File: src/rtl/cpu_types_pkg.sv
// Shared CPU types: RAM handshake states, machine word, and memory arbiter FSM states.
package cpu_types_pkg;

    typedef logic [31:0] word_t;

    typedef enum logic [1:0] {
        FREE   = 2'b00,
        BUSY   = 2'b01,
        ACCESS = 2'b10,
        ERROR  = 2'b11
    } ramstate_t;

    typedef enum logic [1:0] {
        IDLE    = 2'b00,
        SERVE_I = 2'b01,
        SERVE_D = 2'b10
    } arb_state_t;

endpackage

File: src/rtl/mem_arbiter_dstreak.sv
// Saturating count of consecutive data grants taken while an instruction fetch waits.
// Only compiled when ARB_FAIR_EN is defined.
`ifdef ARB_FAIR_EN
module dstreak_counter #(
    parameter int MAX_DSTREAK = 4
) (
    input  logic CLK,
    input  logic nRST,
    input  logic inc_i,
    input  logic clr_i,
    output logic at_max_o
);
    localparam int W = $clog2(MAX_DSTREAK + 1);

    logic [W-1:0] cnt_q, cnt_d;

    assign at_max_o = (cnt_q == W'(MAX_DSTREAK));

    always_comb begin
        cnt_d = cnt_q;
        if (clr_i) begin
            cnt_d = '0;
        end else if (inc_i && !at_max_o) begin
            cnt_d = cnt_q + W'(1);
        end
    end

    always_ff @(posedge CLK or negedge nRST) begin
        if (!nRST) begin
            cnt_q <= '0;
        end else begin
            cnt_q <= cnt_d;
        end
    end

endmodule
`endif

File: src/rtl/mem_arbiter.sv
// Arbitrates the unified RAM between instruction fetch and data ports (data first).
// Define ARB_FAIR_EN to force an instruction grant after MAX_DSTREAK data grants.
module mem_arbiter
    import cpu_types_pkg::*;
#(
    parameter int MAX_DSTREAK = 4
) (
    input  logic      CLK,
    input  logic      nRST,
    input  logic      iREN,
    input  word_t     iaddr,
    output logic      iwait,
    output word_t     iload,
    input  logic      dREN,
    input  logic      dWEN,
    input  word_t     daddr,
    input  word_t     dstore,
    output logic      dwait,
    output word_t     dload,
    output logic      ramREN,
    output logic      ramWEN,
    output word_t     ramaddr,
    output word_t     ramstore,
    input  word_t     ramload,
    input  ramstate_t ramstate
);

    if (MAX_DSTREAK < 1) begin : g_bad_param
        $error("MAX_DSTREAK must be at least 1");
    end

    arb_state_t state_q, state_d;
    logic       ren_q, ren_d, wen_q, wen_d;
    word_t      addr_q, addr_d, store_q, store_d;
    logic       d_req, i_done, d_done, force_i;

    assign d_req  = dREN | dWEN;
    // A withdrawn request never completes, even if the RAM says ACCESS that cycle.
    assign i_done = (state_q == SERVE_I) && (ramstate == ACCESS) && iREN;
    assign d_done = (state_q == SERVE_D) && (ramstate == ACCESS) && d_req;

`ifdef ARB_FAIR_EN
    logic at_max;

    dstreak_counter #(.MAX_DSTREAK(MAX_DSTREAK)) u_dstreak (
        .CLK      (CLK),
        .nRST     (nRST),
        .inc_i    (d_done && iREN),
        .clr_i    (i_done || !iREN),
        .at_max_o (at_max)
    );

    assign force_i = at_max && iREN;
`else
    assign force_i = 1'b0;
`endif

    always_comb begin
        state_d = state_q;
        case (state_q)
            IDLE: begin
                if (d_req && !force_i) state_d = SERVE_D;
                else if (iREN)         state_d = SERVE_I;
            end
            SERVE_I: if (!iREN || i_done) state_d = IDLE;
            SERVE_D: if (!d_req || d_done) state_d = IDLE;
            default: state_d = IDLE;
        endcase
    end

    // Bus outputs are registered against the state being entered, so they
    // appear the cycle after arbitration and drop the cycle after completion.
    always_comb begin
        ren_d   = 1'b0;
        wen_d   = 1'b0;
        addr_d  = '0;
        store_d = '0;
        case (state_d)
            SERVE_I: begin
                ren_d  = 1'b1;
                addr_d = iaddr;
            end
            SERVE_D: begin
                ren_d   = dREN & ~dWEN;
                wen_d   = dWEN;
                addr_d  = daddr;
                store_d = dstore;
            end
            default: ;
        endcase
    end

    always_ff @(posedge CLK or negedge nRST) begin
        if (!nRST) begin
            state_q <= IDLE;
            ren_q   <= 1'b0;
            wen_q   <= 1'b0;
            addr_q  <= '0;
            store_q <= '0;
        end else begin
            state_q <= state_d;
            ren_q   <= ren_d;
            wen_q   <= wen_d;
            addr_q  <= addr_d;
            store_q <= store_d;
        end
    end

    assign ramREN   = ren_q;
    assign ramWEN   = wen_q;
    assign ramaddr  = addr_q;
    assign ramstore = store_q;
    assign iwait    = ~i_done;
    assign dwait    = ~d_done;
    assign iload    = ramload;
    assign dload    = ramload;

endmodule

File: config.mk
export PLATFORM = ihp-sg13g2
export DESIGN_NAME = mem_arbiter
export DESIGN_NICKNAME = d
export VERILOG_FILES = /design/src/rtl/cpu_types_pkg.sv /design/src/rtl/mem_arbiter_dstreak.sv /design/src/rtl/mem_arbiter.sv
export SDC_FILE = /design/constraint.sdc
export NUM_CORES = 1
export LEC_CHECK = 0
export ABC_AREA = 1
export BUFFER_PORTS_ARGS = -buffer_cell sg13g2_buf_2
export CAP_MARGIN = 20
export CORE_ASPECT_RATIO = 2
export CORE_UTILIZATION = 43
export CTS_BUF_LIST = sg13g2_buf_4 sg13g2_buf_8 sg13g2_buf_16
export CTS_CLUSTER_SIZE = 5
export DETAILED_ROUTE_END_ITERATION = 10
export GPL_TIMING_DRIVEN = 0
export PLACE_DENSITY = 0.9
export SYNTH_ARGS = -nofsm -noshare
export SYNTH_HDL_FRONTEND = slang
export SYNTH_HIERARCHICAL = 1
export SYNTH_SLANG_ARGS = --single-unit
File: constraint.sdc
create_clock -name CLK -period 1.5 [get_ports CLK]
set_input_delay 0.3 -clock CLK [delete_from_list [all_inputs] [get_ports CLK]]
set_output_delay 0.3 -clock CLK [all_outputs]
set_load 0.03 [all_outputs]
* Word level (Yosys, flattened, before mapping)
Cells that the tools add are included. Widths: inputs -> output; s select.
Word-level totals: output and inout bits 132, word-level logic and storage cells 33, memories 0, bits in latches 0, register bits after elaboration 68, memory bits (read-only) 0, bits in writable memories 0, input bits 135
Operators by class: bitwise operators 5, eq/ne operators 5, div/mod/pow operators 0, shifts and indexed selects 0, multiply operators 0, add/sub/neg operators 0, order comparisons 0, reductions and logical operators 9, muxes and demuxes 9
Operators by type and width (number):
- $pmux 32 s2 | 1
- $mux 32 | 1
- $mux 2 | 4
- $eq 2x2->1 const B | 3
- $pmux 2 s3 | 1
- $eq 2x1->1 const B | 2
- $logic_and 1x1->1 | 4
- $not 1->1 | 3
- $logic_not 1->1 | 2
- $logic_not 2->1 | 1
- $logic_or 1x1->1 | 2
- $pmux 1 s2 | 1
- $and 1x1->1 | 1
- $mux 1 | 1
- $or 1x1->1 | 1

* Longest topological paths before layout
depth in word-level cells 8, gate-level depth with buffers 7, depth with buffers taken out 6

* Least setup slack after synthesis
OpenSTA, ideal clock, no wires.
path type input to output, start input port ramstate[0], end output port iwait, stages on the path 5, required time 1.200 ns, buffers on the path 2, data arrival time 0.846 ns, setup slack 0.354 ns, cells stage by stage inv_1 > nand3_1 > buf_1 > buf_1 > nand2b_1
Between the ends: longest elaborated chain between the ends 4
Ends and longest elaborated chain:
- start, declared | RTL line mem_arbiter.sv:25 | input ramstate_t ramstate
- $eq 2x2->1 | RTL line mem_arbiter.sv:39 | assign i_done = (state_q == SERVE_I) && (ramstate == ACCESS) && iREN;
- $logic_and 1x1->1 (2 in a row) | RTL line mem_arbiter.sv:39
- $not 1->1 | RTL line mem_arbiter.sv:113 | assign iwait = ~i_done;
- end, declared | RTL line mem_arbiter.sv:12 | output logic iwait,
No other way between the ends.

* Worst setup path in the final report
start register state_q[0], end output port iwait
Between the ends: longest elaborated chain between the ends 4
Ends and longest elaborated chain:
- start, declared | RTL line mem_arbiter.sv:32 | arb_state_t state_q, state_d;
- start signal, assigned | RTL line mem_arbiter.sv:101 | state_q <= state_d;
- $eq 2x1->1 | RTL line mem_arbiter.sv:39
- $logic_and 1x1->1 (2 in a row) | RTL line mem_arbiter.sv:39
- $not 1->1 | RTL line mem_arbiter.sv:113
No other way between the ends.

==> results list <==
- The run finished, with violations left.
- The checks that failed: max-fanout violations.
- The clock passes through at most 2 buffers.
- The worst-case IR drop observed on VDD is a little over 0.007 V.
* Initial antenna violation count: 0
* Detailed Route WL: 15.9 mm
- In this run the worst path has a maximum fanout of 7.
- The first detailed-routing pass ran for 4 iterations.
- The slowest stage of the critical path is the sg13g2_dfrbpq_1 cell.
- Layout Area Growth over Synthesis: 60.5%
* Hold WC Path Type: in -> reg
- Adding up every negative setup slack in the final design gives 0 ps.
- Vertical extent of the die: 190 µm
- Biggest area contributors in the synthesized netlist: sg13g2_dfrbpq_1 65%, sg13g2_buf_1 9.6%, sg13g2_nand2_1 9.3%
- Kind of start point of the critical path: flip-flop
- In the routed design, unresolved DRC markers number 0.
- In the finished design, the share of the clock period the worst path needs comes to 0.867.
- Final setup skew: 3.52 ps
- In the routed layout, each cell is associated on average with a via count of between 4 and 5.
- Total area of multi-input combinational cells: 1160 µm²
- The max-fanout violation count was 1.
- For this run, the share of the core covered by cells in the final layout is 0.710.
* Cell chosen for the clock root: sg13g2_buf_8
* Setup violation total in the final timing report: 0
- Number of gates resized after cts: 0
- Once detail routing completed, the nets flagged for antenna violations numbered 0.
- The largest single stage delay on the critical path is ~180 ps.
- Buffers inserted during post-CTS setup optimization: 0
* Total power per unit cell area: 685 nW/µm²
- By instance count, the cell type seen most on the critical path is sg13g2_buf_1.
- The number of global-route vias before repair came to 2,871.
- During I/O placement, the number of pins put on the boundary was 267.
- Setup slack on the worst reg-to-reg path comes out at just over 400 ps.
- Global-route wire length before repair: 22.9 mm
- In this run, post-CTS hold repair placed 0 buffers.
- Of the synthesized area, sequential elements account for 0.649.
- Summed over all cells, the static leakage comes to just under 300 nW.
- 0 antenna diodes ended up in the layout.
- Type of the setup path with the least slack: reg -> out
- The floorplan step defined a die boundary enclosing 21,300 µm².
- Via total after detailed routing: 2,743
* Mapped Avg Cell Area: 17.5 µm²
- Leaving out fill and tap cells, the most frequent cell in the layout is sg13g2_buf_2.
* Pin slew with the least headroom to its limit: around 230 ps
* Fmax: slightly below 800 MHz
* Clock latency at the later pin of the worst-skew pair: 290 ps
* Port Buf Inserts: approximately 230
* TritonCTS Buffers: 17
- After clock tree synthesis, the clock-pin slew on the worst setup and hold paths is roughly 30 ps.
- Remaining global-route overflow: 0
* Detailed-route wire length per cell: 27.5 µm
- The biggest area contributor in the post-synthesis netlist is sg13g2_dfrbpq_1.
* Number of failing hold endpoints at the final stage: 0
- The Yosys step of the flow raised 3 warnings.
- Wire segments on Metal4 add up to 334 µm in the final route.
- The detailed router finished its first iteration with 210 violations.
* Cell-by-cell trace of the critical path: nand3_1 > buf_1 > buf_1 > nand2b_1 > buf_2
- Counting every instance in the synthesized netlist gives between 200 and 300.
- After filler insertion, the fill cell instance count of the layout stands at 492.
- Hpwl dp: ~14 mm
* Critical Path Sink Type: output port
- Overall fraction of global-route tracks in use: 0.103
* Total of flip-flops plus latches after synthesis: 68
* Placeable core region: 11,600 µm²
- The initial utilization of the core area, before any placement, comes to 0.442.
- The flow inserted 0 tap cells.
- In this run the tightest slew margin relative to its limit is 0.910.
* Register area: 3330 µm²
- Number of nets in the synthesized netlist: 428
- Clock tree from TritonCTS: built
* Detailed-routed wire length on Metal3: 7.16 mm
- After layout, the minimum clock period comes to 1300 ps.
- Die Span X: 112 µm
- Counting every sink on the clock net gives between 60 and 70.
* Synth top area share: 0.649
* Floorplan row count: 40
- Across the run, the number of max-cap violations was 0.
* Routability congestion estimate: 0.683
* Synth cell types: 14
- Worst endpoint data arrival time: 1000 ps
- Worst EP required: 1200 ps
- Pin count of the biggest net entering global routing: 17
- For this run, the post-layout net count is 704.
- The clock tree synthesis step divided the H-tree into 4 levels.
- The cell area that synthesis handed to floorplanning was 5130 µm².
* Total routed wire length on the Metal2 layer: 8.45 mm
- Share of final-layout standard cells stronger than drive strength 1: 0.456
- The number of max-slew violations in the final report came to 0.
- In the layout the commonest cells are 240 x sg13g2_buf_2, 91 x sg13g2_buf_1, 68 x sg13g2_dfrbpq_1.
- RSZ-0062 raised after global routing: false
final cells by class:
type / count / share of cell area
clock inverter: 12 / 0.00793
buffer: 78 / 0.0736
clock buffer: 17 / 0.0909
multi-input combinational: 141 / 0.141
timing repair buffer: 257 / 0.278
sequential: 68 / 0.404
inverter: 6 / 0.00462
synth_stat cells:
cell type / count
sg13g2_nand2_2: 1
sg13g2_o21ai_1: 1
sg13g2_nor2b_1: 33
sg13g2_nand2_1: 66
sg13g2_inv_1: 5
sg13g2_buf_1: 68
sg13g2_nor2b_2: 1
sg13g2_nor2_1: 3
sg13g2_inv_4: 1
sg13g2_nand3_1: 34
sg13g2_buf_2: 6
sg13g2_nand2b_1: 2
sg13g2_buf_4: 4
sg13g2_dfrbpq_1: 68
through the flow:
stage               hold WS (ps)  instances  area [µm²]  power (mW)  setup WS (ps)
floorplan                    390        293        5130        3.06            354
global placement             452        527        7260        3.38            162
detailed placement           453        550        7420        3.42            117
CTS                          142        579        8240        5.68            187
global route                 138        579        8240        5.80            118
finish                       160        579        8240        5.64            199
critical path, delay by kind of cell (launching register included):
| family | cells | cell delay (ps) |
|---|---|---|
| DFF | 1 | 180 |
| buffers and inverters | 3 | 370 |
| and+or+nand+nor | 2 | 160 |
registers in the layout, indices dropped and copies added, names as in the netlist:
name and cells:
ramWEN 1, ramstore 32, ramaddr 32, ramREN 1
state_q 2
final timing paths:
path,from,endpoint,depth (start not counted)
setup / recovery,state_q[0],iwait,5
hold / removal,dstore[13],ramstore[13],2
setup reg to reg,state_q[1],ramaddr[7],7
hold reg to reg,state_q[0],ramstore[1],4
max in group asynchronous,nRST,ramstore[22],5
min in group asynchronous,nRST,ramstore[1],2
kinds of logic (layout without fill, tap and decap cells):
group	count (synthesis)	after routing	share of synthesized area
simple gates	140	140	0.224
buf+inv	84	370	0.125
flops	68	68	0.649
compound gates	1	1	0.00177
routing by layer:
| metal | track usage | share of wire | up-vias |
|---|---|---|---|
| Metal1 | - | - | 1467 |
| Metal5 | 0 | 0 | - |
| Metal4 | 0 | 0.021 | 0 |
| Metal2 | 0.263 | 0.53 | 1225 |
| Metal3 | 0.160 | 0.45 | 51 |
where the power goes:
group | internal (mW) | total, mW | switching (mW)
Combinational | 0.290 | 0.738 | 0.448
Sequential | 2.63 | 2.66 | 0.0255
Clock | 1.62 | 2.25 | 0.631
No activity file was read; power rests on OpenSTA's default activity.
